===== src/rtl/circle_angle_sequencer.sv =====
`default_nettype none
// circle_angle_sequencer: feeds a CORDIC with the base-2 van der Corput angle
// sequence and streams each cosine/sine result out as a unit-circle point.
module circle_angle_sequencer #(
    parameter int ANGLE_W = 16,
    parameter int DATA_W  = 32,
    parameter int TIMEOUT = 64
) (
    input  logic               clk,
    input  logic               rst_n,
    input  logic               run,
    input  logic               seed_load,
    input  logic [ANGLE_W-1:0] seed,
    output logic               cordic_start,
    output logic [ANGLE_W-1:0] cordic_angle,
    input  logic               cordic_ready,
    input  logic               cordic_done,
    input  logic [DATA_W-1:0]  cordic_cosine,
    input  logic [DATA_W-1:0]  cordic_sine,
    output logic               pt_valid,
    input  logic               pt_ready,
    output logic [DATA_W-1:0]  pt_x,
    output logic [DATA_W-1:0]  pt_y,
    output logic [ANGLE_W-1:0] pt_index,
    output logic               busy,
    output logic               err_timeout
);
    localparam int CNT_W = $clog2(TIMEOUT + 1);

    localparam logic [1:0] ST_IDLE  = 2'd0;
    localparam logic [1:0] ST_ISSUE = 2'd1;
    localparam logic [1:0] ST_WAIT  = 2'd2;
    localparam logic [1:0] ST_HOLD  = 2'd3;

    logic [1:0]         state;
    logic [ANGLE_W-1:0] k;
    logic [CNT_W-1:0]   wait_cnt;
    logic [ANGLE_W-1:0] idx_next;
    logic [ANGLE_W-1:0] idx_after;

    function automatic logic [ANGLE_W-1:0] bitrev(input logic [ANGLE_W-1:0] v);
        logic [ANGLE_W-1:0] r;
        for (int i = 0; i < ANGLE_W; i++) begin
            r[i] = v[ANGLE_W-1-i];
        end
        return r;
    endfunction

    // k is the last emitted index; idx_after is needed when accepting a point
    // and immediately loading the angle for the one after it.
    assign idx_next     = k + ANGLE_W'(1);
    assign idx_after    = k + ANGLE_W'(2);
    assign cordic_start = (state == ST_ISSUE) && cordic_ready;
    assign pt_valid     = (state == ST_HOLD);
    assign busy         = (state != ST_IDLE);

    always_ff @(posedge clk or negedge rst_n) begin
        if (!rst_n) begin
            state        <= ST_IDLE;
            k            <= '0;
            wait_cnt     <= '0;
            cordic_angle <= '0;
            pt_x         <= '0;
            pt_y         <= '0;
            pt_index     <= '0;
            err_timeout  <= 1'b0;
        end else begin
            case (state)
                ST_IDLE: begin
                    if (seed_load) begin
                        k           <= seed;
                        err_timeout <= 1'b0;
                    end else if (run) begin
                        cordic_angle <= bitrev(idx_next);
                        state        <= ST_ISSUE;
                    end
                end
                ST_ISSUE: begin
                    if (cordic_ready) begin
                        wait_cnt <= '0;
                        state    <= ST_WAIT;
                    end else if (!run) begin
                        state <= ST_IDLE;
                    end
                end
                ST_WAIT: begin
                    if (cordic_done) begin
                        pt_x     <= cordic_cosine;
                        pt_y     <= cordic_sine;
                        pt_index <= idx_next;
                        state    <= ST_HOLD;
                    end else if (wait_cnt == CNT_W'(TIMEOUT - 1)) begin
                        // Abort leaves k untouched so the same index is retried.
                        err_timeout <= 1'b1;
                        state       <= ST_IDLE;
                    end else begin
                        wait_cnt <= wait_cnt + CNT_W'(1);
                    end
                end
                ST_HOLD: begin
                    if (pt_ready) begin
                        k <= idx_next;
                        if (run) begin
                            cordic_angle <= bitrev(idx_after);
                            state        <= ST_ISSUE;
                        end else begin
                            state <= ST_IDLE;
                        end
                    end
                end
                default: state <= ST_IDLE;
            endcase
        end
    end
endmodule
`default_nettype wire

===== config.mk =====
export PLATFORM = asap7
export DESIGN_NAME = circle_angle_sequencer
export DESIGN_NICKNAME = d
export VERILOG_FILES = /design/src/rtl/circle_angle_sequencer.sv
export SDC_FILE = /design/constraint.sdc
export NUM_CORES = 1
export LEC_CHECK = 0
export BUFFER_PORTS_ARGS = -buffer_cell BUFx2_ASAP7_75t_R
export CORE_MARGIN = 1
export CORE_UTILIZATION = 50
export CORNER = TC
export DETAILED_ROUTE_END_ITERATION = 10
export PLACE_DENSITY = 0.77
export SYNTH_ARGS = -nofsm -noshare
export SYNTH_HDL_FRONTEND = slang
export SYNTH_SLANG_ARGS = --single-unit

===== constraint.sdc =====
# times in ps, capacitances in fF
create_clock -name clk -period 484 [get_ports clk]
set_input_delay 72.6 -clock clk [delete_from_list [all_inputs] [get_ports clk]]
set_output_delay 72.6 -clock clk [all_outputs]
set_load 5 [all_outputs]

## Word-level counts from Yosys, hierarchy flattened

Cells that the tools add are included.

| word-level totals | value |
|---|---|
| register bits | 122 |
| bits of input ports | 87 |
| bits in latches | 0 |
| memory bits (read-only) | 0 |
| memory bits (writable) | 0 |
| logic and storage cells | 63 |
| memories kept | 0 |
| output and inout port bits | 100 |

| cells by class | value |
|---|---|
| equality and inequality tests | 15 |
| shift-type cells | 0 |
| reductions and logical operators | 12 |
| bitwise operators | 0 |
| add/subtract/negate cells | 3 |
| divide/modulo/power cells | 0 |
| magnitude comparators | 0 |
| multiplexer cells | 25 |
| $mul | 0 |

Operator list:

| cell | count |
|---|---|
| 2-to-1 mux 16 bit | 6 |
| one-hot mux 16 bit (2 select lines) | 2 |
| 2-to-1 mux 7 bit | 3 |
| adder 16 x 1 -> 16 bit (second input constant) | 1 |
| adder 16 x 2 -> 16 bit (second input constant) | 1 |
| != test 2 bit (second input constant) | 8 |
| 2-to-1 mux 2 bit | 7 |
| one-hot mux 7 bit (2 select lines) | 1 |
| AND reduction 5 bit | 2 |
| one-hot mux 2 bit (4 select lines) | 1 |
| AND reduction 4 bit | 2 |
| nonzero test 2 bit | 4 |
| adder 7 x 1 -> 7 bit (second input constant) | 1 |
| equality test 7 x 6 -> 1 bit (second input constant) | 1 |
| != test 3 bit (second input constant) | 2 |
| equality test 2 bit (second input constant) | 2 |
| 2-to-1 mux 1 bit | 4 |
| AND reduction 3 bit | 1 |
| equality test 2 x 1 -> 1 bit (second input constant) | 1 |
| logical NOT 2 bit | 1 |
| != test 2 x 1 -> 1 bit (second input constant) | 1 |
| one-hot mux 1 bit (2 select lines) | 1 |
| AND reduction 2 bit | 1 |
| logical AND 1 bit | 1 |

## Logic depth before layout (Yosys ltp)

Gate-level depths: netlist of the first run.

| logic depth | value |
|---|---|
| depth after elaboration | 4 |
| gate-level depth with buffers | 10 |
| depth with buffers taken out | 6 |

## Least setup slack after synthesis of the first run

No wires, ideal clock.

| path | value |
|---|---|
| path kind | flip-flop to flip-flop |
| start point | register state[0] |
| end point | register cordic_angle[7] |
| clock period less this slack | 291.3 ps |
| library setup time | 19.0 ps |
| slack | 192.7 ps |
| data required time | 465.0 ps |
| arrival | 272.3 ps |
| cell stages (with the launch flop) | 9 |
| path buffers | 2 |
| cell sequence | DFFASRHQNx1 > BUFx3 > AND2x2 > INVx1 > NOR2x1 > OAI21x1 > BUFx3 > AO21x1 > OA21x2 |

| between the ends | value |
|---|---|
| cells in the longest elaborated chain, start to end | 3 |
| elaborated cells on any way between the ends | 9 |
| classes of those cells | eq/ne (5); mux (1); reduce/logical (3) |

Ends and longest elaborated chain:

| what | line | RTL |
|---|---|---|
| from (decl) | 35 | `logic [1:0] state;` |
| from (signal assigned) | 59 | `state <= ST_IDLE;` |
| from (signal assigned) | 75 | `state <= ST_ISSUE;` |
| from (signal assigned) | 81 | `state <= ST_WAIT;` |
| equality test 2 bit / logical NOT 2 bit (equally long branches) | 68 | `case (state)` |
| != test 2 x 1 -> 1 bit (no source line), or another cell as far along | n/a |  |
| AND reduction 5 bit (no source line) | n/a |  |
| to (signal assigned) | 74 | `cordic_angle <= bitrev(idx_next);` |
| to (signal assigned) | 104 | `cordic_angle <= bitrev(idx_after);` |
| to (decl) | 15 | `output logic [ANGLE_W-1:0] cordic_angle,` |

Several ways; a longest one is shown, not always the timed one.
A chain may end at the register's enable or synchronous reset.

## Worst setup path in the final report of the first run

| path | value |
|---|---|
| start point | register state[0] |
| end point | output pt_valid |

| between the ends | value |
|---|---|
| cells in the longest elaborated chain, start to end | 1 |

Ends and longest elaborated chain:

| what | line | RTL |
|---|---|---|
| equality test 2 bit | 54 | `assign pt_valid = (state == ST_HOLD);` |
| to (decl) | 20 | `output logic pt_valid,` |

No other way between the ends.

==> results of run 1 <==
critical path, delay by kind of cell, from the launching register on:
family / cells / cell delay (ps)
flops: 1 / 94
buf+inv: 3 / 102
simple gates: 1 / 66
Yosys cell counts, types with 3 or more instances:
master	number	area share, %
AOI22x1	8	1.3
OR2x2	16	1.5
AND3x1	19	1.8
BUFx4f	3	0.39
XOR2x2	8	1.4
BUFx6f	3	0.48
AOI21x1	9	1.2
INVx1	113	5.5
AND2x2	84	8.1
NOR2x1	8	0.77
BUFx2	27	2.2
BUFx3	8	0.77
OR4x1	8	0.90
OR3x1	25	2.4
NAND2x1	10	0.97
OA21x2	23	2.6
OAI21x1	24	3.1
XNOR2x2	3	0.53
DFFASRHQNx1	122	51
AO21x1	110	11
final timing paths:
path | from | end | slack [ps]
worst max-delay path | state[0]$_DFFE_PN0P_ | pt_valid | 59
max in group asynchronous | rst_n | pt_index[15]$_DFFE_PN0P_ | 355
worst max register to register | state[0]$_DFFE_PN0P_ | k[7]$_DFFE_PN0P_ | 108
worst min-delay path | rst_n | cordic_angle[13]$_DFFE_PN0P_ | 5
min in group clk | seed[8] | k[8]$_DFFE_PN0P_ | 12
worst min register to register | pt_index[4]$_DFFE_PN0P_ | pt_index[4]$_DFFE_PN0P_ | 58
final cells by class:
type	instances	area [sq um]
fillers	966	62.3
flip-flops and latches	122	46.2
multi-input cells	368	35.6
repair buffers	192	14.3
tie cells	122	5.34
inverters	114	5.03
clock buffers	22	4.39
well taps	98	2.86
clock inverters	10	1.14
cells in the final DEF (no fill, tap or decap):
| cell | n |
|---|---|
| CKINVDCx5p33 | 1 |
| AND2x4 | 1 |
| INVx5 | 1 |
| AOI21x1 | 9 |
| OAI22x1 | 1 |
| AO221x1 | 2 |
| AND3x1 | 19 |
| AND2x2 | 84 |
| AOI22x1 | 8 |
| NAND2x1 | 10 |
| OR4x1 | 8 |
| NOR2x1 | 8 |
| BUFx2 | 185 |
| OA21x2 | 23 |
| BUFx6f | 3 |
| AOI211x1 | 2 |
| AO21x1 | 110 |
| AO32x1 | 2 |
| BUFx3 | 4 |
| DFFASRHQNx1 | 122 |
| INVx4 | 7 |
| TIEHIx1 | 122 |
| XOR2x2 | 8 |
| OAI21x1 | 24 |
| OR3x1 | 25 |
| OR4x2 | 1 |
| OA22x2 | 1 |
| BUFx10 | 21 |
| INVx1 | 113 |
| OR5x1 | 1 |
| XNOR2x2 | 3 |
| AO221x2 | 1 |
| INVx3 | 1 |
| BUFx4 | 1 |
| XNOR2x1 | 1 |
| INVx6 | 1 |
| OR2x2 | 16 |
registers in the layout (all words and copies together), names as in the netlist:
name	cells
cordic_angle	16
err_timeout	1
k	16
pt_index	16
pt_x	32
pt_y	32
state	2
wait_cnt	7
cell families (layout without fill, tap and decap cells):
| group | after synthesis | count (layout) |
|---|---|---|
| xor gates and xnor gates | 12 | 12 |
| buffers and inverters | 155 | 338 |
| AOI/OAI and AO/OA | 183 | 183 |
| and+or+nand+nor | 173 | 173 |
| DFF | 122 | 122 |
| other | 1 | 122 |
routing by layer:
layer / GRT usage (%) / vias to the layer above
M7: 0 / -
M6: 0 / 0
M5: 4.41 / 0
M4: 3.33 / 133
M3: 18.6 / 504
M2: 23.4 / 3541
M1: - / 2522
power by group through the flow:
| stage | clock network [mW] | logic [mW] | registers (mW) |
|---|---|---|---|
| 4_1_cts | 0.333 | 0.910 | 0.586 |
| 2_1_floorplan | 0 | 0.769 | 0.551 |
| 6_report | 0.330 | 0.908 | 0.586 |
| 3_3_place_gp | 0 | 0.903 | 0.590 |
| 3_5_place_dp | 0 | 0.906 | 0.592 |
| 5_1_grt | 0.342 | 0.944 | 0.595 |
metrics by stage:
| step | cell area (sq um) | instances | utilization (%) |
|---|---|---|---|
| finish | 115 | 1048 | 64.8 |
| detailed placement | 109 | 1016 | 61.7 |
| floorplan | 95.7 | 767 | - |
| global placement | 109 | 1016 | 61.7 |
| CTS | 115 | 1048 | 64.8 |
| global route | 115 | 1048 | 64.8 |
==> metrics.md, run 1 <==
| Metric | Value |
|---|---|
| Clock group share of total power | 18.1% |
| Area delta synth->final | 27.1% |
| Die width | 15.4 um |
| Sink Count | 122 |
| WP data arrival | 352 ps |
| Via Count | 6700 |
| Avg Cell Area, Syn | 0.140 sq um |
| Startpoint types | register |
| Share of cells above drive strength 1 | 38.2% |
| Remaining DRCs | 0 |
| Largest net degree at the start of global routing | 74 |
| XOR/XNOR Fraction of Synth Area | 2.15% |
| M4 wire len | 239 um |
| Diodes inserted | 0 |
| Post-CTS setup repair buffer count | 0 |
| # setup viols final | 0 |
| Worst setup margin | 59.3 ps |
| CTS Buf Count | 17 |
| Sw Pwr | 0.761 mW |
| Highest Signal Layer | M5 |
| Max-cap violations | 0 |
| Yosys reg bits | 122 |
| DIE AREA | 239 sq um |
| Peak supply drop | 0.00425 V |
| Initial Util | 51.0% |
| Simple-Gate Fraction of Synth Area | 17.0% |
| Cell variety after synth | 32 |
| Dpl hpwl | 1450 um |
| Synth warn | 1 |
| CTS tree | done |
| Final Cycle Share | 87.7% |
| Clock root buffer | BUFx4 |
| Die H | 15.4 um |
| Routed WL | 1960 um |
| Async set or reset register ratio after synthesis | 100% |
| Synthesized cell area | 90.4 sq um |
| Int Power | 1.06 mW |
| Seq/Total Area, Yosys | 51.2% |
| DR WL/cell | 1.87 um |
| Final max-slew violation count | 0 |
| Dpl ws | 114 ps |
| Fmax | 2.35 GHz |
| Tmin final | 425 ps |
| Vias in the first global route | 6104 |
| Complex-gate fraction of the synthesized area | 20.3% |
| PwrDens | 15900 mW/mm^2 |
| Initial DRC Count | 230 |
| Total gr overflow | 0 |
| Crit path kind | register to primary output |
| Max FO, Critical Path | 25 |
| Worst r2r path cells | 6 |
| All-Layer GR Usage | 10.0% |
| First-pass GRT wire length | 3080 um |
| Seq pwr share | 32.1% |
| Worst Skew | 5.55 ps |
| M3 wire length | 904 um |
| Worst Tran Pin Value | 242 ps |
| Slew headroom | 24.3% |
| Largest family of logic cells by synthesized area | compound AO/OA/AOI/OAI gates |
| Slowest stage delay, CP | 94 ps |
| Status | complete, no violations |
| RSZ-0062 raised after global routing | false |
| Post-synthesis adder-cell area fraction | 0% |
| Worst hold path class | input pin to async pin |
| Switching share of power | 41.7% |
| TNS Setup | 0 ps |
| Core area | 177 sq um |
| Max clock buf depth | 2 |
| Count of cells resized by post-cts repair | 0 |
| DRT M2 WL | 695 um |
| Clock Latency Late Sink | 83 ps |
| LEAKAGE | 81.1 nW |
| DRT antenna net count | 0 |
| Hold slack final | 4.61 ps |
| Total power | 1.82 mW |
| Via-to-Cell Ratio | 6.39 |
| Buffers on Ports | 186 |
| CP Cell Sequence | OR2x2 > INVx4 > BUFx3 > BUFx2 |
| Hold-fix buffers, CTS | 0 |
| Pre-antenna DRT Iters | 4 |
| Combinational Power Share | 49.8% |
| Placer Congestion | 0.577 |
| Mapped Cells | 646 |
| Ys flop type | DFFASRHQNx1 |
| CTS H-tree depth | 4 |
| CP required | 411 ps |
| Slowest-stage cell, CP | DFFASRHQNx1 |
| Final hold vios | 0 |
| Final nets | 1024 |
| CP endpoint kind | primary output |
| FP Rows | 49 |
| I/O pin count | 187 |
| Clock transition at path regs | 15 ps |
Note: power is estimated with default switching activity, not from simulation.
==> run 2: changes to the inputs <==
--- a/config.mk
+++ b/config.mk
@@ -5,12 +5,12 @@
 export SDC_FILE = /design/constraint.sdc
 export NUM_CORES = 1
 export LEC_CHECK = 0
-export BUFFER_PORTS_ARGS = -buffer_cell BUFx2_ASAP7_75t_R
 export CORE_MARGIN = 1
 export CORE_UTILIZATION = 50
 export CORNER = TC
 export DETAILED_ROUTE_END_ITERATION = 10
-export PLACE_DENSITY = 0.77
+export DONT_BUFFER_PORTS = 1
+export PLACE_DENSITY = 0.68
 export SYNTH_ARGS = -nofsm -noshare
 export SYNTH_HDL_FRONTEND = slang
 export SYNTH_SLANG_ARGS = --single-unit
==> metrics.md, run 2 (synthesis gave the netlist of run 1 again) <==
| Metric | Value |
|---|---|
| WP data arrival | 315 ps (was 352 ps) |
| Area of the multi-input gates | 35.6 sq um (unchanged) |
| First-pass GRT wire length | 2860 um (was 3080 um) |
| Non-filler instance count after layout | 870 (was 1048) |
| Routed WL | 1840 um (was 1960 um) |
| Worst r2r path cells | 6 (unchanged) |
| I/O pin count | 187 (unchanged) |
| Worst Tran Pin Value | 252 ps (was 242 ps) |
| Tmin final | 388 ps (was 425 ps) |
| Initial Util | 51.0% (unchanged) |
| Max clock buf depth | 2 (unchanged) |
| Core area | 177 sq um (unchanged) |
| Slew headroom | 21.4% (was 24.3%) |
| Die H | 15.4 um (unchanged) |
| PwrDens | 16600 mW/mm^2 (was 15900 mW/mm^2) |
| Total gr overflow | 0 (unchanged) |
| Crit path kind | register to primary output (unchanged) |
| M3 wire length | 834 um (was 904 um) |
| Peak supply drop | 0.00341 V (was 0.00425 V) |
| Placed cells | 828 (was 1016) |
| FP Rows | 49 (unchanged) |
| Post-CTS setup repair buffer count | 0 (unchanged) |
| Die width | 15.4 um (unchanged) |
| Worst hold path class | input pin to async pin (unchanged) |
| Reg-to-reg setup timing slack | 105 ps (was 108 ps) |
| Utilization after layout | 57.4% (was 64.8%) |
| Startpoint types | register (unchanged) |
| Total power | 1.69 mW (was 1.82 mW) |
| Buffers on Ports | 0 (was 186) |
| Diodes inserted | 0 (unchanged) |
| Remaining DRCs | 0 (unchanged) |
| DRT antenna net count | 0 (unchanged) |
| Worst setup margin | 96.2 ps (was 59.3 ps) |
| DR WL/cell | 2.11 um (was 1.87 um) |
| Share of cells above drive strength 1 | 24.0% (was 38.2%) |
| CTS H-tree depth | 4 (unchanged) |
| Status | complete, no violations (unchanged) |
| Final hold vios | 0 (unchanged) |
| Worst Skew | 4.97 ps (was 5.55 ps) |
| Most frequent cells in the layout | DFFASRHQNx1, TIEHIx1, INVx1 (was BUFx2, DFFASRHQNx1, TIEHIx1) |
| Dpl ws | 112 ps (was 114 ps) |
| Vias in the first global route | 5403 (was 6104) |
| Layout filler cell count | 944 (was 966) |
| Initial DRC Count | 155 (was 230) |
| Dpl hpwl | 1350 um (was 1450 um) |
| CTS Buf Count | 17 (unchanged) |
| R2r endpoint | k[7]$_DFFE_PN0P_ (unchanged) |
| Hold slack final | 7.50 ps (was 4.61 ps) |
| Clock transition at path regs | 14 ps (was 15 ps) |
| Final max-slew violation count | 0 (unchanged) |
| Fin area | 102 sq um (was 115 sq um) |
| All-Layer GR Usage | 9.36% (was 10.0%) |
| LEAKAGE | 67.8 nW (was 81.1 nW) |
| Via Count | 6043 (was 6700) |
| Area delta synth->final | 12.4% (was 27.1%) |
| Fmax | 2.58 GHz (was 2.35 GHz) |
| Max FO, Critical Path | 25 (unchanged) |
| Placed cell area | 95.5 sq um (was 109 sq um) |
| Sequential Area | 46.2 sq um (unchanged) |
| Max-cap violations | 0 (unchanged) |
| Clock root buffer | BUFx4 (unchanged) |
| Largest registers | pt_x (32), pt_y (32) (unchanged) |
| Final nets | 846 (was 1024) |
| Clock Latency Late Sink | 83 ps (about the same) |
| M4 wire len | 229 um (was 239 um) |
| Pre-antenna DRT Iters | 4 (unchanged) |
| CP endpoint kind | primary output (unchanged) |
| Largest net degree at the start of global routing | 123 (was 74) |
| Highest Signal Layer | M5 (unchanged) |
| DIE AREA | 239 sq um (unchanged) |
| Via-to-Cell Ratio | 6.95 (was 6.39) |
| Sink Count | 122 (unchanged) |
| CP required | 411 ps (about the same) |
| TNS Setup | 0 ps (unchanged) |
| DRT M2 WL | 643 um (was 695 um) |
| CTS tree | done (unchanged) |
| # setup viols final | 0 (unchanged) |
| RSZ-0062 raised after global routing | false (unchanged) |
| Placer Congestion | 0.550 (was 0.577) |
| Reg-to-Reg Start | state[0]$_DFFE_PN0P_ (unchanged) |
| Final Cycle Share | 80.1% (was 87.7%) |
run 2: worst max-delay path, stage by stage (launching register included):
cell	delay [ps]
DFFASRHQNx1	95
OR2x2	67
INVx4	16
BUFx3	51
run 2: cell type report:
cell class / instances / share of cell area [%]
timing repair buffer: 14 / 1.22
tap: 98 / 2.81
sequential: 122 / 45.5
inverter: 114 / 4.95
multi-input combinational: 368 / 35.0
tie: 122 / 5.25
clock buffer: 25 / 4.60
clock inverter: 7 / 0.617
run 2: layer usage:
layer	up-vias	GRT usage, %
M1	2166	-
M2	3262	19.9
M3	494	17.4
M4	121	4.25
M5	0	4.81
M6	0	0
M7	-	0
run 2: repair_timing:
item / 4_1_cts / 5_1_grt
setup endpoints to repair: 0 / 0
hold endpoints to repair: 129 / 3
hold buffers: 8 / 2
run 2: worst max path at each step:
stage | depth (start not counted) | slack, ps | startpoint | end
after global placement | 6 | 118 | state[0]$_DFFE_PN0P_ | k[7]$_DFFE_PN0P_
after detailed placement | 6 | 112 | state[0]$_DFFE_PN0P_ | k[7]$_DFFE_PN0P_
after CTS | 3 | 96 | state[0]$_DFFE_PN0P_ | pt_valid
final | 3 | 96 | state[0]$_DFFE_PN0P_ | pt_valid
after floorplan | 8 | 193 | state[0]$_DFFE_PN0P_ | cordic_angle[7]$_DFFE_PN0P_
after global routing | 3 | 85 | state[0]$_DFFE_PN0P_ | pt_valid
run 2: power by group:
| part | switching (mW) | internal (mW) | leakage [nW] | total [mW] |
|---|---|---|---|---|
| Combinational | 0.501 | 0.274 | 39.3 | 0.775 |
| Clock | 0.125 | 0.203 | 7.61 | 0.328 |
| Sequential | 0.0961 | 0.491 | 20.9 | 0.587 |
| Total | 0.722 | 0.968 | 67.8 | 1.69 |
==> run 3: changes to the inputs <==
--- a/config.mk
+++ b/config.mk
@@ -5,6 +5,7 @@
 export SDC_FILE = /design/constraint.sdc
 export NUM_CORES = 1
 export LEC_CHECK = 0
+export ABC_AREA = 1
 export CORE_MARGIN = 1
 export CORE_UTILIZATION = 50
 export CORNER = TC
==> constraint.sdc (replaced) <==
# times in ps, capacitances in fF
create_clock -name clk -period 410 [get_ports clk]
set_input_delay 61.5 -clock clk [delete_from_list [all_inputs] [get_ports clk]]
set_output_delay 61.5 -clock clk [all_outputs]
set_load 5 [all_outputs]
==> metrics.md, run 3 <==
| Metric | Value |
|---|---|
| DIE AREA | 253 sq um (was 239 sq um) |
| Final Cycle Share | 86.7% |
| Async set or reset register ratio after synthesis | 100% (unchanged) |
| PwrDens | 17600 mW/mm^2 (was 16600 mW/mm^2) |
| Layer with the highest usage | M2 (unchanged) |
| LEAKAGE | 76.7 nW (was 67.8 nW) |
| M3 Track Usage GR | 19.5% (was 17.4%) |
| DR WL/cell | 2.00 um (was 2.11 um) |
| Largest registers | pt_x (32), pt_y (32) (unchanged) |
| I/O pin count | 187 (unchanged) |
| Core area | 191 sq um (was 177 sq um) |
| Most frequent cells after synthesis | INVx1, DFFASRHQNx1, AO21x1, AND3x1, NAND2x1 (was DFFASRHQNx1, INVx1, AO21x1, AND2x2, BUFx2) |
| DRT antenna net count | 0 (unchanged) |
| Largest net degree at the start of global routing | 123 (unchanged) |
| FP Rows | 51 (was 49) |
| Combinational Power Share | 49.4% (was 45.9%) |
| M4 usage | 4.23% (was 4.25%) |
| Seq pwr share | 32.6% (was 34.7%) |
| Placed cells | 899 (was 828) |
| WP data arrival | 418 ps (was 315 ps) |
| Clock Latency Late Sink | 83 ps (about the same) |
| Routed WL | 2090 um (was 1840 um) |
| Dpl hpwl | 1480 um (was 1350 um) |
| Share of cells above drive strength 1 | 24.4% (was 24.0%) |
| Yosys reg bits | 122 (unchanged) |
| Synth warn | 1 (unchanged) |
| Cell variety after synth | 28 (was 32) |
| Seq/Total Area, Yosys | 47.8% (was 51.2%) |
| CP endpoint kind | register (was primary output) |
| Die width | 15.9 um (was 15.4 um) |
| Max-cap violations | 0 (unchanged) |
| Fin area | 116 sq um (was 102 sq um) |
| First-pass GRT wire length | 3220 um (was 2860 um) |
| Most frequent cells in the layout | INVx1, DFFASRHQNx1, TIEHIx1 (was DFFASRHQNx1, TIEHIx1, INVx1) |
| RSZ-0062 raised after global routing | false (unchanged) |
| Worst r2r path cells | 5 (was 6) |
| Status | complete, no violations (unchanged) |
| Most frequent cell after synthesis | INVx1 (was DFFASRHQNx1) |
| Total power | 2.04 mW (was 1.69 mW) |
| Most common cell after layout, fill and taps aside | INVx1 |
| Clock transition at path regs | 15 ps (was 14 ps) |
| Die H | 15.9 um (was 15.4 um) |
| Synth top area share | 47.8% (was 51.2%) |
| Worst Tran Pin Value | 234 ps (was 252 ps) |
| Sw Pwr | 0.946 mW (was 0.722 mW) |
| Placer Congestion | 0.562 (was 0.550) |
| Via Count | 6854 (was 6043) |
| Cell family with most CP delay | buffers and inverters (was flip-flops) |
| Area delta synth->final | 19.8% (was 12.4%) |
| Buf/Inv on CP | 2 (unchanged) |
| Peak supply drop | 0.00502 V (was 0.00341 V) |
| Remaining DRCs | 0 (unchanged) |
| Tmin final | 355 ps |
| Pre-antenna DRT Iters | 3 (was 4) |
| Reg-to-Reg Start | state[0]$_DFFE_PN0P_ (unchanged) |
| All-Layer GR Usage | 10.1% (was 9.36%) |
| Sink Count | 122 (unchanged) |
| Max FO, Critical Path | 66 (was 25) |
| Int Power | 1.10 mW (was 0.968 mW) |
| CTS tree | done (unchanged) |
| Crit path kind | register to register (was register to primary output) |
| Mapped Cells | 709 (was 646) |
| Reg-to-reg setup timing slack | 55 ps (was 105 ps) |
| Worst Skew | 4.92 ps (was 4.97 ps) |
| CP required | 472 ps (was 411 ps) |
| Slew headroom | 27.0% (was 21.4%) |
| # setup viols final | 0 (unchanged) |
| Avg Cell Area, Syn | 0.136 sq um (was 0.140 sq um) |
| Non-filler instance count after layout | 1042 (was 870) |
| Synth top area cells | DFFASRHQNx1, AO21x1, AND3x1 (was DFFASRHQNx1, AO21x1, AND2x2) |
| TNS Setup | 0 ps (unchanged) |
| Final max-slew violation count | 0 (unchanged) |
| CTS Buf Count | 17 (unchanged) |
| Final nets | 1014 (was 846) |
| Placed cell area | 103 sq um (was 95.5 sq um) |
| Initial DRC Count | 140 (was 155) |
| Ys flop type | DFFASRHQNx1 (unchanged) |
| Synth area leader | DFFASRHQNx1 (unchanged) |
| Fmax | 2.81 GHz |
| Slowest-stage cell, CP | DFFASRHQNx1 (unchanged) |
| Buffers on Ports | 0 (unchanged) |
| M2 Resource Use GR | 23.0% (was 19.9%) |
| Utilization after layout | 60.6% (was 57.4%) |
| CP Cell Sequence | INVx2 > NOR2x2 > BUFx3 > AND3x1 > AO21x1 (was OR2x2 > INVx4 > BUFx3) |
| Worst setup margin | 54.7 ps (was 96.2 ps) |
| CTS H-tree depth | 4 (unchanged) |
| Clock root buffer | BUFx4 (unchanged) |
| Slowest stage delay, CP | 85 ps (was 95 ps) |
| Initial Util | 50.6% (was 51.0%) |
| Max clock buf depth | 2 (unchanged) |
| Vias in the first global route | 6372 (was 5403) |
| Switching share of power | 46.3% (was 42.7%) |
| Clock group share of total power | 18.0% (was 19.4%) |
| Dpl ws | 53.8 ps (was 112 ps) |
| R2r endpoint | pt_x[19]$_DFFE_PN0P_ (was k[7]$_DFFE_PN0P_) |
| Final hold vios | 0 (unchanged) |
| Via-to-Cell Ratio | 6.58 (was 6.95) |
| Synthesized cell area | 96.7 sq um (was 90.4 sq um) |
| Startpoint types | register (unchanged) |
| Diodes inserted | 0 (unchanged) |
| Hold slack final | 3.90 ps (was 7.50 ps) |
| Worst hold path class | input pin to async pin (unchanged) |
| Total gr overflow | 0 (unchanged) |
-- run 3: cell types whose count changed after synthesis, moves of 14 or more --
| cell | previous run | this run |
|---|---|---|
| OR3x1 | 25 | 8 |
| AND3x1 | 19 | 65 |
| AND2x2 | 84 | 30 |
| AO21x1 | 110 | 94 |
| OA21x2 | 23 | 9 |
| NAND2x1 | 10 | 54 |
| OAI21x1 | 24 | 40 |
| NOR2x1 | 8 | 46 |
-- run 3: cell families after synthesis --
kind of cell / share of synthesized area (%)
DFF: 47.8
AOI/OAI and AO/OA: 18.3
buffers and inverters: 9.32
other: 0.0452
xor gates and xnor gates: 2.82
and+or+nand+nor: 21.7
-- run 3: worst max-delay path by stage --
stage	slack (ps)	cells past startpoint	startpoint	end
detailed placement	54	6	state[0]$_DFFE_PN0P_	wait_cnt[2]$_DFFE_PN0P_
global route	42	6	state[1]$_DFFE_PN0P_	k[0]$_DFFE_PN0P_
finish	55	5	state[0]$_DFFE_PN0P_	pt_x[19]$_DFFE_PN0P_
floorplan	123	9	state[0]$_DFFE_PN0P_	wait_cnt[3]$_DFFE_PN0P_
CTS	53	6	state[0]$_DFFE_PN0P_	wait_cnt[2]$_DFFE_PN0P_
global placement	65	6	state[0]$_DFFE_PN0P_	wait_cnt[1]$_DFFE_PN0P_
-- run 3: layout make-up --
type / count / area [sq um]
clock buffers: 20 / 3.89
clock inverters: 12 / 1.30
fillers: 951 / 75.2
inverters: 130 / 5.80
multi-input cells: 416 / 41.4
flip-flops and latches: 122 / 46.2
well taps: 102 / 2.97
tie cells: 122 / 5.34
repair buffers: 118 / 8.92
-- run 3: routing by layer --
layer | share of wire (%) | vias up | wire (um)
M1 | - | 2548 | -
M2 | 33 | 3701 | 699
M3 | 47 | 499 | 987
M4 | 14 | 106 | 295
M5 | 5.1 | 0 | 106
M6 | 0 | 0 | 0
M7 | 0 | - | 0
-- run 3: power by group through the flow --
stage / registers, mW / clock network, mW / logic (mW)
after floorplan: 0.634 / 0 / 0.946
after global placement: 0.670 / 0 / 0.963
after detailed placement: 0.673 / 0 / 0.972
after CTS: 0.666 / 0.372 / 1.01
after global routing: 0.674 / 0.384 / 1.06
final: 0.666 / 0.367 / 1.01
-- run 3: timing repair --
item / CTS / global route
hold buffers: 105 / 6
hold endpoints to repair: 197 / 6
setup buffers: 0 / 0
